Note: the PDK is modified. The flow below ran on ASAP7 with modified .lib files, in which the cells' delays, pin capacitances and power were randomly rescaled. The results are therefore not those of the original ASAP7. The other PDK files (.lef, .gds, wire RC) are unchanged.

File: src/rtl/text_attribute_renderer_pkg.sv
`default_nettype none
// ============================================================================
// Module      : text_attribute_renderer_pkg
// Description : Shared constants for the text-mode renderer: default text
//               geometry and the attribute word layout
//               {rev, ul, blink, bg, fg, char[7:0]}.
// Revision    : 1.0 - initial release
// ============================================================================
package text_attribute_renderer_pkg;

    // Default text geometry (800x600-class text mode)
    localparam int c_DEF_COLOR_BITS  = 1;
    localparam int c_DEF_CHAR_WIDTH  = 8;
    localparam int c_DEF_CHAR_HEIGHT = 16;
    localparam int c_DEF_TEXT_COLS   = 100;
    localparam int c_DEF_TEXT_ROWS   = 37;

    // Attribute word width: 8 char bits + fg + bg + 3 flag bits
    function automatic int attr_w(input int cb);
        return 11 + 6 * cb;
    endfunction

    // Field offsets inside the attribute word
    function automatic int attr_char_lsb(input int cb);
        return 0 * cb;
    endfunction

    function automatic int attr_fg_lsb(input int cb);
        return 8 + 0 * cb;
    endfunction

    function automatic int attr_bg_lsb(input int cb);
        return 8 + 3 * cb;
    endfunction

    function automatic int attr_blink_bit(input int cb);
        return 8 + 6 * cb;
    endfunction

    function automatic int attr_ul_bit(input int cb);
        return 9 + 6 * cb;
    endfunction

    function automatic int attr_rev_bit(input int cb);
        return 10 + 6 * cb;
    endfunction

endpackage
`default_nettype wire

File: src/rtl/frame_blink_counter.sv
`default_nettype none
// ============================================================================
// Module      : frame_blink_counter
// Description : Counts frame ticks 0..FRAMES-1 and toggles a phase bit on
//               each wrap. Phase comes out of reset at 1.
// Revision    : 1.0 - initial release
// ============================================================================
module frame_blink_counter #(
    parameter int FRAMES = 32
) (
    input  logic clk,
    input  logic reset,
    input  logic tick,
    output logic phase
);

    localparam int              c_CW   = (FRAMES > 1) ? $clog2(FRAMES) : 1;
    localparam logic [c_CW-1:0] c_LAST = c_CW'(FRAMES - 1);

    logic [c_CW-1:0] r_count;
    logic            r_phase;

    // Advance on each frame tick; wrap toggles the phase
    always_ff @(posedge clk) begin
        if (reset) begin
            r_count <= '0;
            r_phase <= 1'b1;
        end else if (tick) begin
            if (r_count == c_LAST) begin
                r_count <= '0;
                r_phase <= ~r_phase;
            end else begin
                r_count <= r_count + 1'b1;
            end
        end
    end

    assign phase = r_phase;

endmodule
`default_nettype wire

File: src/rtl/text_attribute_renderer.sv
`default_nettype none
// ============================================================================
// Module      : text_attribute_renderer
// Description : Text-mode pixel pipeline. Issues the video memory request,
//               then the glyph ROM request, then resolves reverse, underline,
//               blink and cursor into registered RGB. Sync and drawing flags
//               travel alongside so everything leaves aligned after
//               L = MEM_LATENCY + GLYPH_LATENCY + 1 clocks.
// Revision    : 1.0 - initial release
// ============================================================================
module text_attribute_renderer
    import text_attribute_renderer_pkg::*;
#(
    parameter int   COLOR_BITS    = c_DEF_COLOR_BITS,
    parameter int   CHAR_WIDTH    = c_DEF_CHAR_WIDTH,
    parameter int   CHAR_HEIGHT   = c_DEF_CHAR_HEIGHT,
    parameter int   TEXT_COLS     = c_DEF_TEXT_COLS,
    parameter int   TEXT_ROWS     = c_DEF_TEXT_ROWS,
    parameter int   MEM_LATENCY   = 1,
    parameter int   GLYPH_LATENCY = 1,
    parameter int   BLINK_FRAMES  = 32,
    parameter int   CURSOR_FRAMES = 16,
    parameter logic SYNC_ACTIVE   = 1'b1,
    localparam int  CXW           = $clog2(CHAR_WIDTH),
    localparam int  CYW           = $clog2(CHAR_HEIGHT),
    localparam int  TXW           = $clog2(TEXT_COLS),
    localparam int  TYW           = $clog2(TEXT_ROWS),
    localparam int  ATTR_W        = attr_w(COLOR_BITS)
) (
    input  logic                  clk,
    input  logic                  reset,
    input  logic                  hsync_in,
    input  logic                  vsync_in,
    input  logic                  drawing_in,
    input  logic [CXW-1:0]        xchar,
    input  logic [CYW-1:0]        ychar,
    input  logic [TXW-1:0]        xtext,
    input  logic [TYW-1:0]        ytext,
    output logic [TXW+TYW-1:0]    mem_addr,
    input  logic [ATTR_W-1:0]     mem_attr,
    output logic [7:0]            glyph_index,
    output logic [CYW-1:0]        glyph_row,
    input  logic [CHAR_WIDTH-1:0] glyph_bits,
    input  logic                  cursor_en,
    input  logic [TXW-1:0]        cursor_x,
    input  logic [TYW-1:0]        cursor_y,
    input  logic [CYW-1:0]        cursor_top,
    input  logic [CYW-1:0]        cursor_bot,
    output logic                  hsync,
    output logic                  vsync,
    output logic [COLOR_BITS-1:0] red,
    output logic [COLOR_BITS-1:0] green,
    output logic [COLOR_BITS-1:0] blue
);

    // ------------------------------------------------------------------
    // Constants
    // ------------------------------------------------------------------
    localparam int c_CB         = COLOR_BITS;
    localparam int c_COL_W      = 3 * COLOR_BITS;
    localparam int c_CHAR_LSB   = attr_char_lsb(COLOR_BITS);
    localparam int c_FG_LSB     = attr_fg_lsb(COLOR_BITS);
    localparam int c_BG_LSB     = attr_bg_lsb(COLOR_BITS);
    localparam int c_BLINK_BIT  = attr_blink_bit(COLOR_BITS);
    localparam int c_UL_BIT     = attr_ul_bit(COLOR_BITS);
    localparam int c_REV_BIT    = attr_rev_bit(COLOR_BITS);

    // Sideband delay line: {hsync, vsync, drawing, cursor_cell, ychar, xchar}
    localparam int c_SIDE_DEPTH = MEM_LATENCY + GLYPH_LATENCY;
    localparam int c_SIDE_W     = 4 + CXW + CYW;
    localparam int c_XC_LSB     = 0;
    localparam int c_YC_LSB     = CXW;
    localparam int c_CUR_BIT    = CXW + CYW;
    localparam int c_DRAW_BIT   = CXW + CYW + 1;
    localparam int c_VS_BIT     = CXW + CYW + 2;
    localparam int c_HS_BIT     = CXW + CYW + 3;

    // Syncs idle, drawing off, no cursor while the line refills
    localparam logic [c_SIDE_W-1:0] c_SIDE_RST =
        {~SYNC_ACTIVE, ~SYNC_ACTIVE, {(c_SIDE_W - 2){1'b0}}};
    localparam logic [CYW-1:0] c_LAST_ROW = CYW'(CHAR_HEIGHT - 1);

    // ------------------------------------------------------------------
    // Signals
    // ------------------------------------------------------------------
    logic                  r_vs_prev;
    logic                  r_vs_seen;
    logic                  w_tick;

    logic                  r_cur_en;
    logic [TXW-1:0]        r_cur_x;
    logic [TYW-1:0]        r_cur_y;
    logic [CYW-1:0]        r_cur_top;
    logic [CYW-1:0]        r_cur_bot;

    logic                  w_blink_phase;
    logic                  w_cursor_phase;

    logic                  w_cell_is_cursor;
    logic [c_SIDE_W-1:0]   w_side_in;
    logic [c_SIDE_W-1:0]   r_side [c_SIDE_DEPTH];
    logic [c_SIDE_W-1:0]   w_side_c;

    logic [TXW+TYW-1:0]    r_mem_addr;
    logic [7:0]            r_glyph_index;
    logic [CYW-1:0]        r_glyph_row;
    logic [ATTR_W-1:0]     r_attr_d [GLYPH_LATENCY];
    logic [ATTR_W-1:0]     w_attr_c;

    logic [CHAR_WIDTH-1:0] w_glyph_rev;
    logic [CXW-1:0]        w_xchar_c;
    logic [CYW-1:0]        w_ychar_c;
    logic                  w_pix;
    logic                  w_cursor_hit;
    logic                  w_on;
    logic [c_COL_W-1:0]    w_fg_eff;
    logic [c_COL_W-1:0]    w_bg_eff;
    logic [c_COL_W-1:0]    w_rgb;

    logic                  r_hsync;
    logic                  r_vsync;
    logic [c_CB-1:0]       r_red;
    logic [c_CB-1:0]       r_green;
    logic [c_CB-1:0]       r_blue;

    // ------------------------------------------------------------------
    // Frame tick: vsync_in entering its active level, only once a valid
    // idle sample has been seen since reset
    // ------------------------------------------------------------------
    always_ff @(posedge clk) begin
        if (reset) begin
            r_vs_prev <= ~SYNC_ACTIVE;
            r_vs_seen <= 1'b0;
        end else begin
            r_vs_prev <= vsync_in;
            r_vs_seen <= 1'b1;
        end
    end

    assign w_tick = r_vs_seen && (vsync_in == SYNC_ACTIVE) && (r_vs_prev != SYNC_ACTIVE);

    // Cursor settings are sampled only at frame start so a frame never tears
    always_ff @(posedge clk) begin
        if (reset) begin
            r_cur_en  <= 1'b0;
            r_cur_x   <= '0;
            r_cur_y   <= '0;
            r_cur_top <= '0;
            r_cur_bot <= '0;
        end else if (w_tick) begin
            r_cur_en  <= cursor_en;
            r_cur_x   <= cursor_x;
            r_cur_y   <= cursor_y;
            r_cur_top <= cursor_top;
            r_cur_bot <= cursor_bot;
        end
    end

    frame_blink_counter #(
        .FRAMES (BLINK_FRAMES)
    ) u_text_blink (
        .clk   (clk),
        .reset (reset),
        .tick  (w_tick),
        .phase (w_blink_phase)
    );

    frame_blink_counter #(
        .FRAMES (CURSOR_FRAMES)
    ) u_cursor_blink (
        .clk   (clk),
        .reset (reset),
        .tick  (w_tick),
        .phase (w_cursor_phase)
    );

    // ------------------------------------------------------------------
    // Stage A: memory request and sideband capture
    // ------------------------------------------------------------------
    assign w_cell_is_cursor = (xtext == r_cur_x) && (ytext == r_cur_y);
    assign w_side_in = {hsync_in, vsync_in, drawing_in, w_cell_is_cursor, ychar, xchar};

    // Memory address register
    always_ff @(posedge clk) begin
        if (reset) begin
            r_mem_addr <= '0;
        end else begin
            r_mem_addr <= {ytext, xtext};
        end
    end

    // Sideband shift register spanning memory and glyph latency
    always_ff @(posedge clk) begin
        if (reset) begin
            for (int i = 0; i < c_SIDE_DEPTH; i++) begin
                r_side[i] <= c_SIDE_RST;
            end
        end else begin
            r_side[0] <= w_side_in;
            for (int i = 1; i < c_SIDE_DEPTH; i++) begin
                r_side[i] <= r_side[i-1];
            end
        end
    end

    // ------------------------------------------------------------------
    // Stage B: glyph request; attribute held until glyph row returns
    // ------------------------------------------------------------------
    always_ff @(posedge clk) begin
        if (reset) begin
            r_glyph_index <= '0;
            r_glyph_row   <= '0;
        end else begin
            r_glyph_index <= mem_attr[c_CHAR_LSB +: 8];
            r_glyph_row   <= r_side[MEM_LATENCY-1][c_YC_LSB +: CYW];
        end
    end

    // Attribute shift register spanning glyph latency
    always_ff @(posedge clk) begin
        if (reset) begin
            for (int i = 0; i < GLYPH_LATENCY; i++) begin
                r_attr_d[i] <= '0;
            end
        end else begin
            r_attr_d[0] <= mem_attr;
            for (int i = 1; i < GLYPH_LATENCY; i++) begin
                r_attr_d[i] <= r_attr_d[i-1];
            end
        end
    end

    // ------------------------------------------------------------------
    // Stage C: pixel select and attribute resolution
    // ------------------------------------------------------------------
    assign w_side_c  = r_side[c_SIDE_DEPTH-1];
    assign w_attr_c  = r_attr_d[GLYPH_LATENCY-1];
    assign w_xchar_c = w_side_c[c_XC_LSB +: CXW];
    assign w_ychar_c = w_side_c[c_YC_LSB +: CYW];

    // Mirror the glyph row so xchar indexes it directly (MSB is leftmost)
    always_comb begin
        w_glyph_rev = '0;
        for (int i = 0; i < CHAR_WIDTH; i++) begin
            w_glyph_rev[i] = glyph_bits[CHAR_WIDTH-1-i];
        end
    end

    assign w_pix = w_glyph_rev[w_xchar_c];

    // Reverse, underline, blink, cursor, then blanking outside drawing
    always_comb begin
        w_fg_eff = w_attr_c[c_FG_LSB +: c_COL_W];
        w_bg_eff = w_attr_c[c_BG_LSB +: c_COL_W];
        if (w_attr_c[c_REV_BIT]) begin
            w_fg_eff = w_attr_c[c_BG_LSB +: c_COL_W];
            w_bg_eff = w_attr_c[c_FG_LSB +: c_COL_W];
        end

        w_on = w_pix | (w_attr_c[c_UL_BIT] & (w_ychar_c == c_LAST_ROW));
        if (w_attr_c[c_BLINK_BIT] && !w_blink_phase) begin
            w_on = 1'b0;
        end

        // An inverted range (top > bot) simply never matches
        w_cursor_hit = r_cur_en && w_side_c[c_CUR_BIT] &&
                       (w_ychar_c >= r_cur_top) && (w_ychar_c <= r_cur_bot);
        w_on = w_on ^ (w_cursor_hit & w_cursor_phase);

        w_rgb = w_on ? w_fg_eff : w_bg_eff;
        if (!w_side_c[c_DRAW_BIT]) begin
            w_rgb = '0;
        end
    end

    // Output register
    always_ff @(posedge clk) begin
        if (reset) begin
            r_hsync <= ~SYNC_ACTIVE;
            r_vsync <= ~SYNC_ACTIVE;
            r_red   <= '0;
            r_green <= '0;
            r_blue  <= '0;
        end else begin
            r_hsync <= w_side_c[c_HS_BIT];
            r_vsync <= w_side_c[c_VS_BIT];
            r_red   <= w_rgb[0      +: c_CB];
            r_green <= w_rgb[c_CB   +: c_CB];
            r_blue  <= w_rgb[2*c_CB +: c_CB];
        end
    end

    assign mem_addr    = r_mem_addr;
    assign glyph_index = r_glyph_index;
    assign glyph_row   = r_glyph_row;
    assign hsync       = r_hsync;
    assign vsync       = r_vsync;
    assign red         = r_red;
    assign green       = r_green;
    assign blue        = r_blue;

endmodule
`default_nettype wire

File: config.mk
export PLATFORM = asap7
export DESIGN_NAME = text_attribute_renderer
export DESIGN_NICKNAME = d
export VERILOG_FILES = /design/src/rtl/text_attribute_renderer_pkg.sv /design/src/rtl/frame_blink_counter.sv /design/src/rtl/text_attribute_renderer.sv
export SDC_FILE = /design/constraint.sdc
export NUM_CORES = 1
export LEC_CHECK = 0
export BUFFER_PORTS_ARGS = -buffer_cell BUFx4_ASAP7_75t_R
export CAP_MARGIN = 0
export CORE_ASPECT_RATIO = 0.9
export CORE_MARGIN = 1
export CORE_UTILIZATION = 45
export CORNER = TC
export DETAILED_ROUTE_END_ITERATION = 8
export PLACE_DENSITY = 0.7
export SLEW_MARGIN = 10
export SYNTH_ARGS = -nofsm -noshare
export SYNTH_HDL_FRONTEND = slang
export SYNTH_SLANG_ARGS = --single-unit
export TC_NLDM_LIB_FILES = /design/modified/asap7sc7p5t_AO_RVT_TT_nldm_211120.lib /design/modified/asap7sc7p5t_INVBUF_RVT_TT_nldm_220122.lib /design/modified/asap7sc7p5t_OA_RVT_TT_nldm_211120.lib /design/modified/asap7sc7p5t_SIMPLE_RVT_TT_nldm_211120.lib /design/modified/asap7sc7p5t_SEQ_RVT_TT_nldm_220123.lib
export TNS_END_PERCENT = 10
File: constraint.sdc
# times in ps, capacitances in fF
create_clock -name clk -period 300 [get_ports clk]
set_input_delay 60 -clock clk [delete_from_list [all_inputs] [get_ports clk]]
set_output_delay 60 -clock clk [all_outputs]
set_load 2 [all_outputs]
File: asap7_excerpts/config.mk
# Excerpt of asap7/config.mk
# A value set with ?= is a default, which the design's own settings replace.
export DONT_USE_CELLS          = *x1p*_ASAP7* *xp*_ASAP7*
export DONT_USE_CELLS          += SDF* ICG*
export IO_PLACER_H             ?= M4
export IO_PLACER_V             ?= M5
export PLACE_DENSITY ?= 0.60
export MIN_ROUTING_LAYER       ?= M2
export MIN_CLK_ROUTING_LAYER   ?= M4
export MAX_ROUTING_LAYER       ?= M7
File: asap7_excerpts/tech.lef
# Excerpt of asap7/lef/asap7_tech_1x_201209.lef
LAYER M1
  TYPE ROUTING ;
  DIRECTION VERTICAL ;
  PITCH 0.036 ;
  WIDTH 0.018 ;
END M1
LAYER M2
  TYPE ROUTING ;
  DIRECTION HORIZONTAL ;
  WIDTH 0.018 ;
  PITCH 0.045 0.036 ;
END M2
LAYER M3
  TYPE ROUTING ;
  DIRECTION VERTICAL ;
  PITCH 0.036 ;
  WIDTH 0.018 ;
END M3
LAYER M4
  TYPE ROUTING ;
  DIRECTION HORIZONTAL ;
  PITCH 0.048 ;
  WIDTH 0.024 ;
END M4
LAYER M5
  TYPE ROUTING ;
  DIRECTION VERTICAL ;
  PITCH 0.048 ;
  WIDTH 0.024 ;
END M5
LAYER M6
  TYPE ROUTING ;
  DIRECTION HORIZONTAL ;
  PITCH 0.064 ;
  WIDTH 0.032 ;
END M6
LAYER M7
  TYPE ROUTING ;
  DIRECTION VERTICAL ;
  PITCH 0.064 ;
  WIDTH 0.032 ;
  TYPE ROUTING ;
  DIRECTION VERTICAL ;
END M7
# Excerpt of asap7/lef/asap7sc7p5t_28_R_1x_220121a.lef
SITE asap7sc7p5t
  CLASS CORE ;
  SIZE 0.054 BY 0.270 ;
END asap7sc7p5t
File: asap7_excerpts/setRC.tcl
# Excerpt of asap7/setRC.tcl
# Resistance in kohm and capacitance in fF, per um of wire. Final timing uses extracted values instead.
set_layer_rc -layer M2 -resistance 4.62311E-02 -capacitance 1.84542E-01
set_layer_rc -layer M3 -resistance 3.63251E-02 -capacitance 1.53955E-01
set_layer_rc -layer M4 -resistance 2.03083E-02 -capacitance 1.89434E-01
set_layer_rc -layer M5 -resistance 1.93005E-02 -capacitance 1.71593E-01
set_layer_rc -layer M6 -resistance 1.18619E-02 -capacitance 1.76146E-01
set_layer_rc -layer M7 -resistance 1.25311E-02 -capacitance 1.47030E-01
set_wire_rc -signal -resistance 3.23151E-02 -capacitance 1.73323E-01
set_wire_rc -clock -resistance 5.13971E-02 -capacitance 1.44549E-01
File: asap7_excerpts/modified/cells.lib
/* modified .lib (not the original values) */
/* Excerpt of the modified library that the flow read. Cells: for some kinds of gate, the type with
   the most instances after synthesis of run 1. It also covers part of the worst setup path after
   layout of run 1. Delay tables are given for some arcs of that path, cut to the rows and columns
   near its slews and loads. Of an arc's conditions, only those that set its delay on the path are
   kept. The other tables are samples, cut to their first index points. All files have the units and
   conditions of the first. Other cells, attributes and tables are omitted. */
/* /design/modified/asap7sc7p5t_AO_RVT_TT_nldm_211120.lib (modified) */
library (asap7sc7p5t_AO_RVT_TT_nldm_211120) {
  delay_model : table_lookup;
  capacitive_load_unit (1,ff);
  leakage_power_unit : "1pW";
  time_unit : "1ps";
  voltage_unit : "1V";
  nom_voltage : 0.7;
  lu_table_template (delay_template_7x7_x1) {
    variable_1 : input_net_transition;
    variable_2 : total_output_net_capacitance;
  }
  cell (AO21x1_ASAP7_75t_R) {
    area : 0.08748;
    pin (Y) {
      direction : output;
      function : "(A1 * A2) + (B)";
      max_capacitance : 46.08;
      timing () {
        related_pin : "A1";
        timing_sense : positive_unate;
        timing_type : combinational;
        cell_rise (delay_template_7x7_x1) {
          index_1 ("10, 20");
          index_2 ("2.88, 5.76, 11.52");
          values ( \
            "23.7027, 33.7217, 53.5254", \
            "25.5034, 35.5261, 55.3293" \
          );
        }
      }
    }
    pin (A1) {
      direction : input;
      capacitance : 0.556025;
    }
    pin (A2) {
      direction : input;
      capacitance : 0.57002;
    }
    pin (B) {
      direction : input;
      capacitance : 0.570737;
    }
  }
  cell (AO22x1_ASAP7_75t_R) {
    area : 0.13122;
    leakage_power () {
      value : 118.449;
    }
    pin (Y) {
      direction : output;
      function : "(A1 * A2) + (B1 * B2)";
      max_capacitance : 46.08;
    }
    pin (A1) {
      direction : input;
      capacitance : 0.373286;
    }
    pin (A2) {
      direction : input;
      capacitance : 0.408576;
    }
    pin (B1) {
      direction : input;
      capacitance : 0.396932;
    }
    pin (B2) {
      direction : input;
      capacitance : 0.423442;
    }
  }
}
/* /design/modified/asap7sc7p5t_INVBUF_RVT_TT_nldm_220122.lib (modified) */
library (asap7sc7p5t_INVBUF_RVT_TT_nldm_211120) {
  lu_table_template (delay_template_7x7_x1) {
    variable_1 : input_net_transition;
    variable_2 : total_output_net_capacitance;
  }
  power_lut_template (power_template_7x7_x1) {
    variable_1 : input_transition_time;
    variable_2 : total_output_net_capacitance;
  }
  cell (BUFx2_ASAP7_75t_R) {
    area : 0.0729;
    leakage_power () {
      value : 145.976;
    }
    pin (Y) {
      direction : output;
      function : "A";
      max_capacitance : 92.16;
      timing () {
        related_pin : "A";
        timing_sense : positive_unate;
        timing_type : combinational;
        cell_rise (delay_template_7x7_x1) {
          index_1 ("5, 10, 20");
          index_2 ("1.44, 2.88, 5.76");
          values ( \
            "12.5115, 14.9611, 19.3753", \
            "13.8249, 16.223, 20.7181", \
            "16.2116, 18.6259, 23.0206" \
          );
        }
      }
      internal_power () {
        related_pin : "A";
        rise_power (power_template_7x7_x1) {
          index_1 ("5, 10");
          index_2 ("1.44, 2.88, 5.76");
          values ( \
            "0.196386, 0.205778, 0.214258", \
            "0.192267, 0.200879, 0.210483" \
          );
        }
      }
    }
    pin (A) {
      direction : input;
      capacitance : 0.357967;
    }
  }
  cell (INVx1_ASAP7_75t_R) {
    area : 0.04374;
    leakage_power () {
      value : 85.9468;
    }
    pin (Y) {
      direction : output;
      function : "!A";
      max_capacitance : 46.08;
    }
    pin (A) {
      direction : input;
      capacitance : 0.415352;
    }
  }
  cell (INVx3_ASAP7_75t_R) {
    area : 0.0729;
    pin (Y) {
      direction : output;
      function : "!A";
      max_capacitance : 92.16;
      timing () {
        related_pin : "A";
        timing_sense : negative_unate;
        timing_type : combinational;
        cell_rise (delay_template_7x7_x1) {
          index_1 ("20, 40");
          index_2 ("1.44, 2.88");
          values ( \
            "10.1363, 13.1177", \
            "13.4899, 17.7658" \
          );
        }
      }
    }
    pin (A) {
      direction : input;
      capacitance : 1.1838;
    }
  }
}
/* /design/modified/asap7sc7p5t_OA_RVT_TT_nldm_211120.lib (modified) */
library (asap7sc7p5t_OA_RVT_TT_nldm_211120) {
  lu_table_template (delay_template_7x7_x1) {
    variable_1 : input_net_transition;
    variable_2 : total_output_net_capacitance;
  }
  cell (OA211x2_ASAP7_75t_R) {
    area : 0.11664;
    leakage_power () {
      value : 218.655;
    }
    pin (Y) {
      direction : output;
      function : "(A1 * B * C) + (A2 * B * C)";
      max_capacitance : 92.16;
      timing () {
        related_pin : "A1";
        timing_sense : positive_unate;
        timing_type : combinational;
        cell_rise (delay_template_7x7_x1) {
          index_1 ("5, 10, 20");
          index_2 ("1.44, 2.88");
          values ( \
            "15.6295, 18.1169", \
            "16.4666, 18.9571", \
            "18.3055, 20.7869" \
          );
        }
      }
    }
    pin (A1) {
      direction : input;
      capacitance : 0.429521;
    }
    pin (A2) {
      direction : input;
      capacitance : 0.454879;
    }
    pin (B) {
      direction : input;
      capacitance : 0.346555;
    }
    pin (C) {
      direction : input;
      capacitance : 0.35592;
    }
  }
}
/* /design/modified/asap7sc7p5t_SIMPLE_RVT_TT_nldm_211120.lib (modified) */
library (asap7sc7p5t_SIMPLE_RVT_TT_nldm_211120) {
  lu_table_template (delay_template_7x7_x1) {
    variable_1 : input_net_transition;
    variable_2 : total_output_net_capacitance;
  }
  power_lut_template (power_template_7x7_x1) {
    variable_1 : input_transition_time;
    variable_2 : total_output_net_capacitance;
  }
  cell (AND2x2_ASAP7_75t_R) {
    area : 0.08748;
    leakage_power () {
      value : 227.675;
    }
    pin (Y) {
      direction : output;
      function : "(A * B)";
      max_capacitance : 92.16;
      timing () {
        related_pin : "A";
        timing_sense : positive_unate;
        timing_type : combinational;
        cell_rise (delay_template_7x7_x1) {
          index_1 ("5, 10");
          index_2 ("1.44, 2.88");
          values ( \
            "21.1913, 25.099", \
            "22.5123, 26.4082" \
          );
        }
      }
      internal_power () {
        related_pin : "B";
        rise_power (power_template_7x7_x1) {
          index_1 ("5, 10");
          index_2 ("1.44, 2.88, 5.76");
          values ( \
            "0.285408, 0.298329, 0.31156", \
            "0.279895, 0.292675, 0.306209" \
          );
        }
      }
    }
    pin (A) {
      direction : input;
      capacitance : 0.376994;
    }
    pin (B) {
      direction : input;
      capacitance : 0.410531;
    }
  }
  cell (MAJx2_ASAP7_75t_R) {
    area : 0.13122;
    leakage_power () {
      value : 416.879;
    }
    pin (Y) {
      direction : output;
      function : "(A * B) + (A * C) + (B * C)";
      max_capacitance : 92.16;
      timing () {
        related_pin : "C";
        timing_sense : positive_unate;
        timing_type : combinational;
        when : "(A * !B)";
        cell_rise (delay_template_7x7_x1) {
          index_1 ("5, 10");
          index_2 ("1.44, 2.88, 5.76");
          values ( \
            "24.5498, 28.5439, 35.4234", \
            "26.0701, 30.0677, 36.9453" \
          );
        }
      }
    }
    pin (A) {
      direction : input;
      capacitance : 0.430285;
    }
    pin (B) {
      direction : input;
      capacitance : 0.811951;
    }
    pin (C) {
      direction : input;
      capacitance : 0.690487;
    }
  }
  cell (NAND2x1_ASAP7_75t_R) {
    area : 0.08748;
    leakage_power () {
      value : 158.75;
    }
    pin (Y) {
      direction : output;
      function : "(!A) + (!B)";
      max_capacitance : 46.08;
    }
    pin (A) {
      direction : input;
      capacitance : 0.732735;
    }
    pin (B) {
      direction : input;
      capacitance : 0.732845;
    }
  }
  cell (NAND3x1_ASAP7_75t_R) {
    area : 0.16038;
    pin (Y) {
      direction : output;
      function : "(!A) + (!B) + (!C)";
      max_capacitance : 46.08;
      timing () {
        related_pin : "C";
        timing_sense : negative_unate;
        timing_type : combinational;
        cell_rise (delay_template_7x7_x1) {
          index_1 ("10, 20, 40");
          index_2 ("0.72, 1.44");
          values ( \
            "13.7476, 16.41", \
            "16.9257, 19.4697", \
            "22.8962, 25.8931" \
          );
        }
      }
    }
    pin (A) {
      direction : input;
      capacitance : 0.957249;
    }
    pin (B) {
      direction : input;
      capacitance : 0.932644;
    }
    pin (C) {
      direction : input;
      capacitance : 0.89392;
    }
  }
  cell (NOR2x1_ASAP7_75t_R) {
    area : 0.08748;
    leakage_power () {
      value : 92.731;
    }
    pin (Y) {
      direction : output;
      function : "(!A * !B)";
      max_capacitance : 46.08;
    }
    pin (A) {
      direction : input;
      capacitance : 0.871183;
    }
    pin (B) {
      direction : input;
      capacitance : 0.884947;
    }
  }
  cell (NOR3x1_ASAP7_75t_R) {
    area : 0.16038;
    pin (Y) {
      direction : output;
      function : "(!A * !B * !C)";
      max_capacitance : 46.08;
      timing () {
        related_pin : "B";
        timing_sense : negative_unate;
        timing_type : combinational;
        cell_fall (delay_template_7x7_x1) {
          index_1 ("10, 20, 40");
          index_2 ("1.44, 2.88, 5.76");
          values ( \
            "16.2522, 21.6952, 32.1832", \
            "20.0427, 25.4477, 36.0492", \
            "26.5072, 33.184, 44.0217" \
          );
        }
      }
    }
    pin (A) {
      direction : input;
      capacitance : 1.14478;
    }
    pin (B) {
      direction : input;
      capacitance : 1.11204;
    }
    pin (C) {
      direction : input;
      capacitance : 1.07462;
    }
  }
  cell (OR2x2_ASAP7_75t_R) {
    area : 0.08748;
    pin (Y) {
      direction : output;
      function : "(A) + (B)";
      max_capacitance : 92.16;
      timing () {
        related_pin : "B";
        timing_sense : positive_unate;
        timing_type : combinational;
        cell_rise (delay_template_7x7_x1) {
          index_1 ("5, 10, 20");
          index_2 ("1.44, 2.88");
          values ( \
            "19.8501, 23.6208", \
            "21.736, 25.5728", \
            "25.4549, 29.1907" \
          );
        }
      }
    }
    pin (A) {
      direction : input;
      capacitance : 0.491515;
    }
    pin (B) {
      direction : input;
      capacitance : 0.505141;
    }
  }
  cell (OR3x1_ASAP7_75t_R) {
    area : 0.08748;
    leakage_power () {
      value : 204.488;
    }
    pin (Y) {
      direction : output;
      function : "(A) + (B) + (C)";
      max_capacitance : 46.08;
    }
    pin (A) {
      direction : input;
      capacitance : 0.573764;
    }
    pin (B) {
      direction : input;
      capacitance : 0.53647;
    }
    pin (C) {
      direction : input;
      capacitance : 0.536748;
    }
  }
  cell (XOR2x2_ASAP7_75t_R) {
    area : 0.16038;
    leakage_power () {
      value : 394.837;
    }
    pin (Y) {
      direction : output;
      function : "(A * !B) + (!A * B)";
      max_capacitance : 92.16;
      timing () {
        related_pin : "A";
        timing_sense : positive_unate;
        timing_type : combinational;
        when : "!B";
        cell_rise (delay_template_7x7_x1) {
          index_1 ("5, 10");
          index_2 ("1.44, 2.88");
          values ( \
            "13.4384, 15.7175", \
            "14.1422, 16.4197" \
          );
        }
      }
    }
    pin (A) {
      direction : input;
      capacitance : 0.727461;
    }
    pin (B) {
      direction : input;
      capacitance : 0.767904;
    }
  }
}
/* /design/modified/asap7sc7p5t_SEQ_RVT_TT_nldm_220123.lib (modified) */
library (asap7sc7p5t_SEQ_RVT_TT_nldm_220123) {
  lu_table_template (delay_template_7x7) {
    variable_1 : input_net_transition;
    variable_2 : total_output_net_capacitance;
  }
  power_lut_template (passive_power_template_7x1) {
    variable_1 : input_transition_time;
  }
  cell (DFFHQNx1_ASAP7_75t_R) {
    area : 0.2916;
    leakage_power () {
      value : 245.819;
    }
    pin (QN) {
      direction : output;
      function : "IQN";
      max_capacitance : 46.08;
      timing () {
        related_pin : "CLK";
        timing_sense : non_unate;
        timing_type : rising_edge;
        cell_fall (delay_template_7x7) {
          index_1 ("10, 20");
          index_2 ("2.88, 5.76, 11.52");
          values ( \
            "50.9738, 61.4122, 78.7385", \
            "53.7216, 64.1626, 81.495" \
          );
        }
      }
    }
    pin (CLK) {
      direction : input;
      capacitance : 0.398778;
      internal_power () {
        when : "(!D * !QN)";
        fall_power (passive_power_template_7x1) {
          index_1 ("5, 10");
          values ( \
            "0.987, 0.981097" \
          );
        }
      }
    }
    pin (D) {
      direction : input;
      capacitance : 0.46941;
    }
    ff (IQN,IQNN) {
      clocked_on : "CLK";
      next_state : "!D";
    }
  }
}
(results with the modified .lib)
* Yosys cells after proc, flatten, opt, wreduce, memory -nomap -nowiden
Memories as Yosys holds them, arrays and structs flattened. Index checks and enable logic that the tools add are counted. Widths: inputs -> output; s select.
Storage, ports and cells: logic and storage cells 68, bits in read-only memories 0, register bits after elaboration 65, output and inout port bits 30, memories 2, bits in latches 0, memory bits (writable) 39
Memory list:
- r_side | words 2, bits a word 11, rd ports 2, clocked after Yosys merged registers in 0, write ports 2, RTL line text_attribute_renderer.sv:101 | logic [c_SIDE_W-1:0] r_side [c_SIDE_DEPTH];
- r_attr_d | words 1, bits a word 17, rd ports 1, clocked after Yosys merged registers in 0, write ports 1, RTL line text_attribute_renderer.sv:107 | logic [ATTR_W-1:0] r_attr_d [GLYPH_LATENCY];
Cells by class: reduce and logical (&&, ||, !) cells 12, multiplexer cells 15, equality and inequality tests 5, multipliers 0, order comparisons 3, $add $sub $neg 2, div/mod/pow operators 0, bitwise gates (word level) 10, shift-type cells 0
Operators with widths (number):
- $mux 11 | 2
- $mux 17 | 1
- $reduce_or 17->1 | 1
- $mux 3 | 3
- $eq 4x4->1 const B | 2
- $eq 7x7->1 | 1
- $logic_and 1x1->1 | 7
- $eq 6x6->1 | 1
- $mux 1 | 6
- $add 5x1->5 const B | 1
- $eq 5x5->1 const B | 1
- $mux 5 | 1
- $add 4x1->4 const B | 1
- $ge 4x4->1 | 1
- $le 4x4->1 | 1
- $lt 3x4->1 const B | 1
- $mux 4 | 1
- $not 1->1 | 4
- $reduce_and 2->1 | 2
- $bmux 1 s3 | 1
- $or 1x1->1 | 3
- $and 1x1->1 | 2
- $reduce_or 2->1 | 1
- $logic_not 1->1 | 1
- $xor 1x1->1 | 1

* Depth between registers and ports, before layout
Gate-level depths: netlist of run 1.
depth after elaboration 6, mapped depth 8, depth with buffers taken out 7

* Hierarchy
Synthesis of run 1 repeated with hierarchy kept, for this count alone.
Unflattened totals: cells, all modules 411, area total of the unflattened synthesis 56.075 µm²
By module, submodules not included:
- text_attribute_renderer | cells an instance 358, area an instance 48.566 µm², times used 1
- frame_blink_counter (u_cursor_blink) | cells an instance 27, area an instance 3.820 µm², times used 1
- frame_blink_counter (u_text_blink) | cells an instance 26, area an instance 3.689 µm², times used 1

* Least setup slack after synthesis of run 1
No wires, ideal clock.
kind input -> register, start in vsync_in, end reg u_text_blink.r_count[4], path buffers 0, cell stages on the path 7, arrival 240.0 ps, required time 283.0 ps, path slack 43.0 ps, cell sequence INVx1 > OR3x1 > OR2x2 > OR3x1 > OR2x2 > NAND2x1 > AND3x1
Between the ends: word-level cells in the longest chain between the ends 2
RTL lines:
- from (decl) | RTL line text_attribute_renderer.sv:33 | input logic vsync_in,
- $logic_and 1x1->1 (2 in series) | RTL line text_attribute_renderer.sv:140 | assign w_tick = r_vs_seen && (vsync_in == SYNC_ACTIVE) && (r_vs_prev != SYNC_ACTIVE);
- to (signal assigned) | RTL line frame_blink_counter.sv:33 | r_count <= r_count + 1'b1;
- to (decl) | RTL line frame_blink_counter.sv:20 | logic [c_CW-1:0] r_count;
No other way between the ends. A chain may end at the register's enable or synchronous reset.

* The excerpt's cells in the synthesized netlist of run 1
Cells by type:
- DFFHQNx1 | number 91, area of all instances 26.536 µm²
- BUFx2 | number 53, area of all instances 3.864 µm²
- AND2x2 | number 44, area of all instances 3.849 µm²
- INVx1 | number 40, area of all instances 1.750 µm²
- NAND2x1 | number 32, area of all instances 2.799 µm²
- OA211x2 | number 27, area of all instances 3.149 µm²
- NOR2x1 | number 15, area of all instances 1.312 µm²
- OR3x1 | number 14, area of all instances 1.225 µm²
- XOR2x2 | number 12, area of all instances 1.925 µm²
- OR2x2 | number 5, area of all instances 0.437 µm²
- AO22x1 | number 4, area of all instances 0.525 µm²
- AO21x1 | number 4, area of all instances 0.350 µm²
- NAND3x1 | number 3, area of all instances 0.481 µm²
- NOR3x1 | number 2, area of all instances 0.321 µm²
- MAJx2 | number 1, area of all instances 0.131 µm²
- INVx3 | number 1, area of all instances 0.073 µm²
- other types (15) | number 36, area of all instances 4.243 µm²
- total | number 384, area of all instances 52.969 µm²

* Slew, load and delay along the final worst setup path of run 1
With extracted wires. A load is pins plus wire; the timer also models wire resistance, so a delay can differ from the table's value at that load.
Start of the path: kind register -> register, clock arrival at the launching flip-flop 42.7 ps
Arcs:
- DFFHQNx1 | arc CLK to QN, edges rise to fall, input wire delay 0.0 ps, slew at the input 17.5 ps, load 2.93 fF, cell delay 53.1 ps
- INVx3 | arc A to Y, edges fall to rise, input wire delay 0.3 ps, slew at the input 30.0 ps, load 1.77 fF, cell delay 12.6 ps
- OR2x2 | arc B to Y, edges rise to rise, input wire delay 0.1 ps, slew at the input 13.9 ps, load 0.79 fF, cell delay 21.5 ps
- MAJx2 | arc C to Y, edges rise to rise, input wire delay 0.1 ps, slew at the input 9.4 ps, load 0.65 fF, cell delay 23.7 ps
- AO21x1 | arc A1 to Y, edges rise to rise, input wire delay 0.1 ps, slew at the input 10.1 ps, load 3.94 fF, cell delay 27.0 ps
- NOR3x1 | arc B to Y, edges rise to fall, input wire delay 0.6 ps, slew at the input 34.8 ps, load 3.57 fF, cell delay 33.5 ps
- OR5x1 | arc D to Y, edges fall to fall, input wire delay 0.6 ps, slew at the input 39.2 ps, load 1.01 fF, cell delay 58.9 ps
- NAND3x1 | arc C to Y, edges fall to rise, input wire delay 0.1 ps, slew at the input 20.3 ps, load 0.50 fF, cell delay 16.2 ps
At the end point: arrival 291.1 ps, required time 332.3 ps, path slack 41.1 ps

(results with the modified .lib)
==> metrics.txt, run 1 <==
worst-margin pin slew=73.0 ps; gr usage total=~6.4%; worst hold path startpoint=cursor_top[2]; Slew headroom=between 70% and 80%; post-CTS sizing=0; Peak VDD IR=between 4 and 5 mV; final core utilization=roughly 56%; unrepaired setup endpoints after global routing=no; largest net degree at the start of global routing=56; Final Hold Vio Count=0; Vias/cell=a little over 6; Die ar.=roughly 170 sq um; Routed Antenna Nets=0; Ports=about 100; Pleak=between 70 and 80 nW; Iter 0 DRT Violations=62; Yosys top cell by area=DFFHQNx1; Final HPWL DP=slightly above 600 um; area growth from synthesis to layout=21.1%; core area=approximately 110 sq um; final setup vio count=0; Final #Nets=slightly above 500; post-route minimum period=around 260 ps; H-tree levels=3; Root Buffer=BUFx4; hold path depth=2; synthesized net count=about 460; worst path required time=approximately 330 ps; Yosys reg bits=~90; Slowest-stage cell, CP=OR5x1; RePlAce Congestion=a little over 0.5; worst min path class=input port to flop; period utilization=around 86%; Fmax achieved=3.86 GHz; die height=about 12 um; crit path buf inv count=1; Worst path depth=7; Post-Syn Area=around 53 sq um; area share of fa/ha/maj cells after synthesis=less than 1%; CTS tree=built; CP startpoint=glyph_row[1]$_SDFF_PP0_; number of max-cap violations=0; Longest Clk Path Bufs=2; clock latency on the worst-skew pair=about 43 ps; IO buf count=101; Gate Count Post-Synth=roughly 380; hold_buf cts=0; crit path launch type=flop; compound-gate portion of the synthesized area=a little over a tenth; Critical R2R Launch=glyph_row[1]$_SDFF_PP0_; total CTS buffers=9; GRT overflow=0; DR DRC count=0; first-pass GRT wire length=approximately 1400 um; crit end category=flop; vias in the first global route=3179; CP Max Fanout=6; Yosys cell types=31; Mean Syn Cell Area=0.138 sq um; largest cells by area after synthesis=DFFHQNx1 (50%), BUFx2 (7.3%), AND2x2 (7.3%), OA211x2 (5.9%), NAND2x1 (5.3%); XOR/XNOR share of the synthesized area=4.84%; CTS clock-pin slew for the worst setup and hold paths=18 ps; sinks on the clock net=between 90 and 100; Vias=roughly 3200; filler-free cell count of the finished design=approximately 520; Cell Chain, Critical Path=INVx3 > OR2x2 > MAJx2 > AO21x1 > NOR3x1 > OR5x1 > NAND3x1; ANT cells=0; worst path arrival time=approximately 290 ps; Final Max Slew Viols=0; wire per inst=around 1.6 um; hold_ws=roughly 38 ps; largest family of logic cells by synthesized area=simple AND/OR/NAND/NOR gates; FF-to-FF path depth=7; WS Path Type=flop to flop; setup TNS=0 ps; sequential area share after synthesis=roughly half; postcts setup bufs=0; Yosys warning count=1; row cnt=37; Synth top area share=about half; Final Skew=2.37 ps; drt pass-1 iters=4; simple-gate share of the synthesized area=between 20% and 30%; Placed Instances=around 510; Largest stage delay, worst path=between 50 and 60 ps; Initial Util=a little under half; fraction of layout cells with a size suffix above 1=just under 50%; status=complete, no violations; CP delay by family, top=simple AND/OR/NAND/NOR gates; PD cells=about 16000 nW/um^2; WL final=824 um; Die W=about 13 um
## cell usage in the layout, fill, tap and decap left out, types with 5 or more instances in the layout
cell	n
XOR2x2	12
OR3x1	14
BUFx4	110
NAND2x1	32
OA211x2	27
AND3x1	7
DFFHQNx1	91
INVx1	39
OR2x2	5
AND2x2	44
NOR2x1	15
OR5x1	7
## routing by layer
layer / share of wire, % / track usage, % / routed length, um
M4: 9.7 / 3.59 / 80
M5: 7.9 / 3.49 / 65
M6: 0 / 0 / 0
M2: 38 / 13.1 / 311
M3: 45 / 11.6 / 367
M7: 0 / 0 / 0
## flip-flops by register name (all words and copies together), names as in the netlist, 5 cells and up
signal,flops
u_text_blink.r_count,5
mem_addr,13
r_side,19
r_cur_y,6
r_attr_d,10
glyph_index,7
r_cur_x,7
## worst paths after layout
path,to,slack (ps)
max,green$_SDFF_PP0_,41
min,r_cur_top[2]$_SDFFE_PP0P_,38
max reg2reg,green$_SDFF_PP0_,41
min reg2reg,r_side[0][17]$_SDFF_PP0_,41
## Yosys cell counts, drive strengths merged
cell type and instances:
AND3 7, BUF 53, OR3 14, OA21 3, AND5 2, AOI21 1, NOR3 2, NAND2 32
OR2 5, OAI21 3, AOI22 1, NOR2 15, OA211 27, NAND3 3, AO21 4, AND4 1
XOR2 12, DFFHQN 91, OA31 1, AO32 1, AO222 1, AND2 44, AO22 4, XNOR2 4
INV 43, OA22 1, AO221 1, MAJ 1, OR5 7
## stage by stage
stage	cell area, sq um	power, mW	setup slack (ps)
finish	64.1	1.02	41.1
global route	64.1	1.04	33.7
CTS	64.1	1.02	44.2
detailed placement	61.9	0.781	20.7
global placement	61.9	0.780	25.7
floorplan	53.0	0.748	43.0
## cell families after synthesis
family | Yosys count
compound gates | 48
xor+xnor | 16
simple gates | 132
flops | 91
buf+inv | 96
fa+ha+maj | 1
## power breakdown
part           switching (mW)  internal, mW
registers             0.00828         0.644
logic                  0.0312        0.0765
clock network           0.105         0.152
total                   0.145         0.872
## final cells by class
cell class,instances,area (sq um)
tap,74,2.16
clock buffer,11,1.79
clock inverter,5,0.452
sequential,91,26.5
inverter,43,1.95
timing repair buffer,103,10.6
multi-input combinational,197,20.6
fill,564,49.7
No activity file was read; power rests on OpenSTA's default activity.
==> run 2, diff against run 1 <==
--- a/config.mk
+++ b/config.mk
@@ -12,8 +12,9 @@
 export CORE_UTILIZATION = 45
 export CORNER = TC
 export DETAILED_ROUTE_END_ITERATION = 8
-export PLACE_DENSITY = 0.7
-export SLEW_MARGIN = 10
+export GPL_ROUTABILITY_DRIVEN = 0
+export PLACE_DENSITY_LB_ADDON = 0.08
+export SLEW_MARGIN = 20
 export SYNTH_ARGS = -nofsm -noshare
 export SYNTH_HDL_FRONTEND = slang
 export SYNTH_SLANG_ARGS = --single-unit
(results with the modified .lib)
==> metrics.txt, run 2 (same netlist as run 1, synthesis figures left out) <==
Slew headroom=81.4% (was 77.2%); register area=26.5 sq um (unchanged); worst path arrival time=287 ps (was 291 ps); Initial Util=46.5% (unchanged); CTS clock-pin slew for the worst setup and hold paths=18 ps (about the same); IO buf count=101 (unchanged); final worst setup slack=45.5 ps (was 41.1 ps); Ports=102 (unchanged); worst min path class=input port to flop (unchanged); worst hold path startpoint=cursor_x[2] (was cursor_top[2]); number of max-cap violations=0 (unchanged); Most flops, register=r_side (unchanged); total CTS buffers=9 (unchanged); Final HPWL DP=615 um (was 622 um); M2 Track Usage GR=13.1% (about the same); gr usage total=6.58% (was 6.39%); row cnt=37 (unchanged); Final #Nets=517 (unchanged); max reg flops=19 (unchanged); total power=1.09 mW (was 1.02 mW); area growth from synthesis to layout=22.8% (was 21.1%); Fmax achieved=3.93 GHz (was 3.86 GHz); crit end category=flop (unchanged); hold_ws=37.1 ps (was 37.8 ps); commonest non-fill, non-tap cell in the layout=BUFx4 (unchanged); filler-free cell count of the finished design=524 (unchanged); GRT busiest layer=M2 (unchanged); drt pass-1 iters=4 (unchanged); Iter 0 DRT Violations=54 (was 62); die height=12.3 um (unchanged); PD cells=16700 nW/um^2 (was 15900 nW/um^2); Multi-input gate area=20.6 sq um (unchanged); WL final=830 um (was 824 um); post-route minimum period=254 ps (was 259 ps); ANT cells=0 (unchanged); Die ar.=165 sq um (unchanged); H-tree levels=3 (unchanged); Root Buffer=BUFx4 (unchanged); largest net degree at the start of global routing=74 (was 56); worst path required time=333 ps (was 332 ps); fraction of layout cells with a size suffix above 1=49.3% (unchanged); most frequent cells in the layout=BUFx4 (110), DFFHQNx1 (91), AND2x2 (44), INVx1 (39), NAND2x1 (32) (unchanged); core area=114 sq um (unchanged); Setup WS pre-CTS=22.7 ps (was 20.7 ps); vias in the first global route=3199 (was 3179); clock latency on the worst-skew pair=44 ps (was 43 ps); sinks on the clock net=91 (unchanged); hold_buf cts=0 (unchanged); post-CTS sizing=0 (unchanged); unrepaired setup endpoints after global routing=no (unchanged); fillers=577 (was 564); Peak VDD IR=4.88 mV (was 4.46 mV); wire per inst=1.58 um (was 1.57 um); worst-margin pin slew=59.4 ps (was 73.0 ps); Vias=3069 (was 3166); Final Hold Vio Count=0 (unchanged); postcts setup bufs=0 (unchanged); Pleak=72.5 nW (was 71.3 nW); Placed Instances=508 (unchanged); CTS tree=built (unchanged); Final Skew=2.61 ps (was 2.37 ps); Final Max Slew Viols=0 (unchanged); DR DRC count=0 (unchanged); M4 usage=4.83% (was 3.59%); grt M3 use=11.4% (was 11.6%); Vias/cell=5.86 (was 6.04); WS Path Type=flop to flop (unchanged); CP startpoint=glyph_row[1]$_SDFF_PP0_ (unchanged); period utilization=84.8% (was 86.3%); Die W=13.4 um (unchanged); crit path launch type=flop (unchanged); Longest Clk Path Bufs=2 (unchanged); final setup vio count=0 (unchanged); status=complete, no violations (unchanged); Routed Antenna Nets=0 (unchanged); setup TNS=0 ps (unchanged); CP Max Fanout=6 (unchanged); first-pass GRT wire length=1370 um (was 1350 um); Critical R2R Launch=glyph_row[1]$_SDFF_PP0_ (unchanged); GRT overflow=0 (unchanged)
-- run 2: worst max-delay path, cell delays in order, from the launching register on --
cell and delay [ps]:
DFFHQNx1 53, INVx3 12, OR2x2 21, MAJx2 24, AO21x1 26, NOR3x1 33, OR5x1 58, NAND3x1 16
-- run 2: power by group --
part | switching, mW | total [mW] | internal (mW) | leakage [nW]
Clock | 0.107 | 0.329 | 0.222 | 4.77
Sequential | 0.00828 | 0.652 | 0.644 | 21.9
Combinational | 0.0312 | 0.108 | 0.0764 | 45.8
Total | 0.147 | 1.09 | 0.942 | 72.5
-- run 2: layer usage --
| metal | up-vias | wire length, um |
|---|---|---|
| M3 | 151 | 350 |
| M1 | 1326 | - |
| M6 | 0 | 0 |
| M2 | 1522 | 319 |
| M7 | - | 0 |
| M4 | 70 | 95 |
| M5 | 0 | 66 |
-- run 2: layout make-up --
class | instances | share of cell area (%)
clock inverters | 3 | 0.762
flip-flops and latches | 91 | 40.8
multi-input cells | 197 | 31.7
inverters | 43 | 3.00
well taps | 74 | 3.32
clock buffers | 13 | 4.10
repair buffers | 103 | 16.3
-- run 2: worst paths after layout --
kind | slack (ps) | cells past startpoint | end
worst max-delay path | 46 | 7 | red$_SDFF_PP0_
worst min-delay path | 37 | 2 | r_cur_x[2]$_SDFFE_PP0P_
worst max register to register | 46 | 7 | red$_SDFF_PP0_
worst min register to register | 39 | 1 | r_side[0][11]$_SDFF_PP0_
-- run 2: per-stage QoR --
step | util (%) | area, sq um
2_1_floorplan | - | 53.0
3_3_place_gp | 54.4 | 61.9
3_5_place_dp | 54.4 | 61.9
6_report | 57.1 | 65.0
5_1_grt | 57.1 | 65.0
4_1_cts | 57.1 | 65.0
==> run 3, diff against run 2 <==
==> constraint.sdc (replaced) <==
# times in ps, capacitances in fF
create_clock -name clk -period 250 [get_ports clk]
set_input_delay 50 -clock clk [delete_from_list [all_inputs] [get_ports clk]]
set_output_delay 50 -clock clk [all_outputs]
set_load 2 [all_outputs]
(results with the modified .lib)
==> metrics.txt, run 3 (same netlist as run 1, synthesis figures left out) <==
Slew headroom=81.8% (was 81.4%); ANT cells=0 (unchanged); clock latency on the worst-skew pair=44 ps (about the same); worst path arrival time=279 ps (was 287 ps); final core utilization=57.0% (was 57.1%); worst min path class=input port to flop (unchanged); Vias=3147 (was 3069); GRT overflow=0 (unchanged); Die W=13.4 um (unchanged); die height=12.3 um (unchanged); most frequent cells in the layout=BUFx4 (110), DFFHQNx1 (91), AND2x2 (44), INVx1 (40), NAND2x1 (32) (was BUFx4 (110), DFFHQNx1 (91), AND2x2 (44), INVx1 (39), NAND2x1 (32)); Peak VDD IR=4.95 mV (was 4.88 mV); CTS clock-pin slew for the worst setup and hold paths=18 ps (about the same); gr usage total=6.80% (was 6.58%); CP Max Fanout=4 (was 6); worst-margin pin slew=58.1 ps (was 59.4 ps); hold_buf cts=0 (unchanged); number of max-cap violations=0 (unchanged); vias in the first global route=3332 (was 3199); H-tree levels=3 (unchanged); hold_ws=27.9 ps (was 37.1 ps); largest net degree at the start of global routing=49 (was 74); crit path launch type=flop (unchanged); Routed Antenna Nets=0 (unchanged); commonest non-fill, non-tap cell in the layout=BUFx4 (unchanged); register area=26.5 sq um (unchanged); max reg flops=19 (unchanged); fraction of layout cells with a size suffix above 1=50.3% (was 49.3%); Final Skew=2.69 ps (was 2.61 ps); DR DRC count=0 (unchanged); total power=1.17 mW (was 1.09 mW); Final Hold Vio Count=0 (unchanged); Longest Clk Path Bufs=2 (unchanged); final setup vio count=0 (unchanged); WL final=844 um (was 830 um); sinks on the clock net=91 (unchanged); first-pass GRT wire length=1430 um (was 1370 um); area growth from synthesis to layout=22.5% (was 22.8%); Root Buffer=BUFx4 (unchanged); row cnt=37 (unchanged); core area=114 sq um (unchanged); Iter 0 DRT Violations=84 (was 54); total CTS buffers=9 (unchanged); CTS tree=built (unchanged); Die ar.=165 sq um (unchanged); unrepaired setup endpoints after global routing=yes (was no); Vias/cell=5.93 (was 5.86); Ports=102 (unchanged); IO buf count=101 (unchanged); final worst setup slack=4.56 ps (was 45.5 ps); period utilization=98.2% (was 84.8%); WS Path Type=flop to flop (unchanged); Final Max Slew Viols=0 (unchanged); Setup WS pre-CTS=-18.0 ps (was 22.7 ps); Fmax achieved=4.07 GHz (was 3.93 GHz); Final HPWL DP=643 um (was 615 um); crit end category=flop (unchanged); status=complete, no violations (unchanged); post-route minimum period=245 ps (was 254 ps); Final #Nets=524 (was 517); Most flops, register=r_side (unchanged); Initial Util=46.5% (unchanged); fillers=595 (was 577); Pleak=73.0 nW (was 72.5 nW); worst path required time=283 ps (was 333 ps); PD cells=18100 nW/um^2 (was 16700 nW/um^2); Multi-input gate area=20.8 sq um (was 20.6 sq um); drt pass-1 iters=4 (unchanged); wire per inst=1.59 um (was 1.58 um)
run 3: layer usage:
metal / track usage (%) / share of wire, % / up-vias / wire (um)
M4: 4.76 / 10 / 63 / 88
M6: 0 / 0 / 0 / 0
M1: - / - / 1339 / -
M7: 0 / 0 / - / 0
M2: 13.9 / 40 / 1579 / 337
M3: 12.1 / 42 / 166 / 358
M5: 3.06 / 7.1 / 0 / 60
run 3: final cells by class:
type / count / share of cell area (%)
sequential: 91 / 40.9
multi-input combinational: 197 / 32.0
timing repair buffer: 110 / 18.0
tap: 74 / 3.33
inverter: 43 / 3.01
clock buffer: 10 / 2.09
clock inverter: 6 / 0.652
run 3: worst max-delay path: stages, from the launching register on:
cell and delay (ps):
DFFHQNx1 46, INVx1 10, OR3x1 36, OR2x2 34, OR3x1 41, OR2x2 32
NAND2x1 9, AND3x1 26
run 3: worst paths after layout:
| kind | from | end | slack [ps] | cells after the start |
|---|---|---|---|---|
| worst max-delay path | r_side[0][9]$_SDFF_PP0_ | u_text_blink.r_count[4]$_SDFFE_PP0P_ | 5 | 7 |
| worst min-delay path | cursor_y[1] | r_cur_y[1]$_SDFFE_PP0P_ | 28 | 2 |
| worst max register to register | r_side[0][9]$_SDFF_PP0_ | u_text_blink.r_count[4]$_SDFFE_PP0P_ | 5 | 7 |
| worst min register to register | r_side[0][7]$_SDFF_PP0_ | r_side[0][18]$_SDFF_PP0_ | 41 | 1 |
run 3: power by group:
group          leakage [nW]  switching [mW]  internal (mW)
Sequential             21.9          0.0100          0.774
Combinational          48.4          0.0383         0.0947
Clock                  2.65           0.122          0.134
Total                  73.0           0.170           1.00
run 3: timing repair:
action / CTS / global route
resized for setup: 0 / 4
setup buffers: 0 / 1
setup endpoints to repair: 0 / 6
run 3: metrics by stage:
step | instance area (sq um) | setup TNS (ps) | cells
floorplan | 53.0 | 0 | 384
global route | 64.9 | -6.51 | 531
CTS | 64.5 | 0 | 530
global placement | 62.8 | -31.0 | 514
detailed placement | 62.8 | -50.6 | 514
finish | 64.9 | 0 | 531
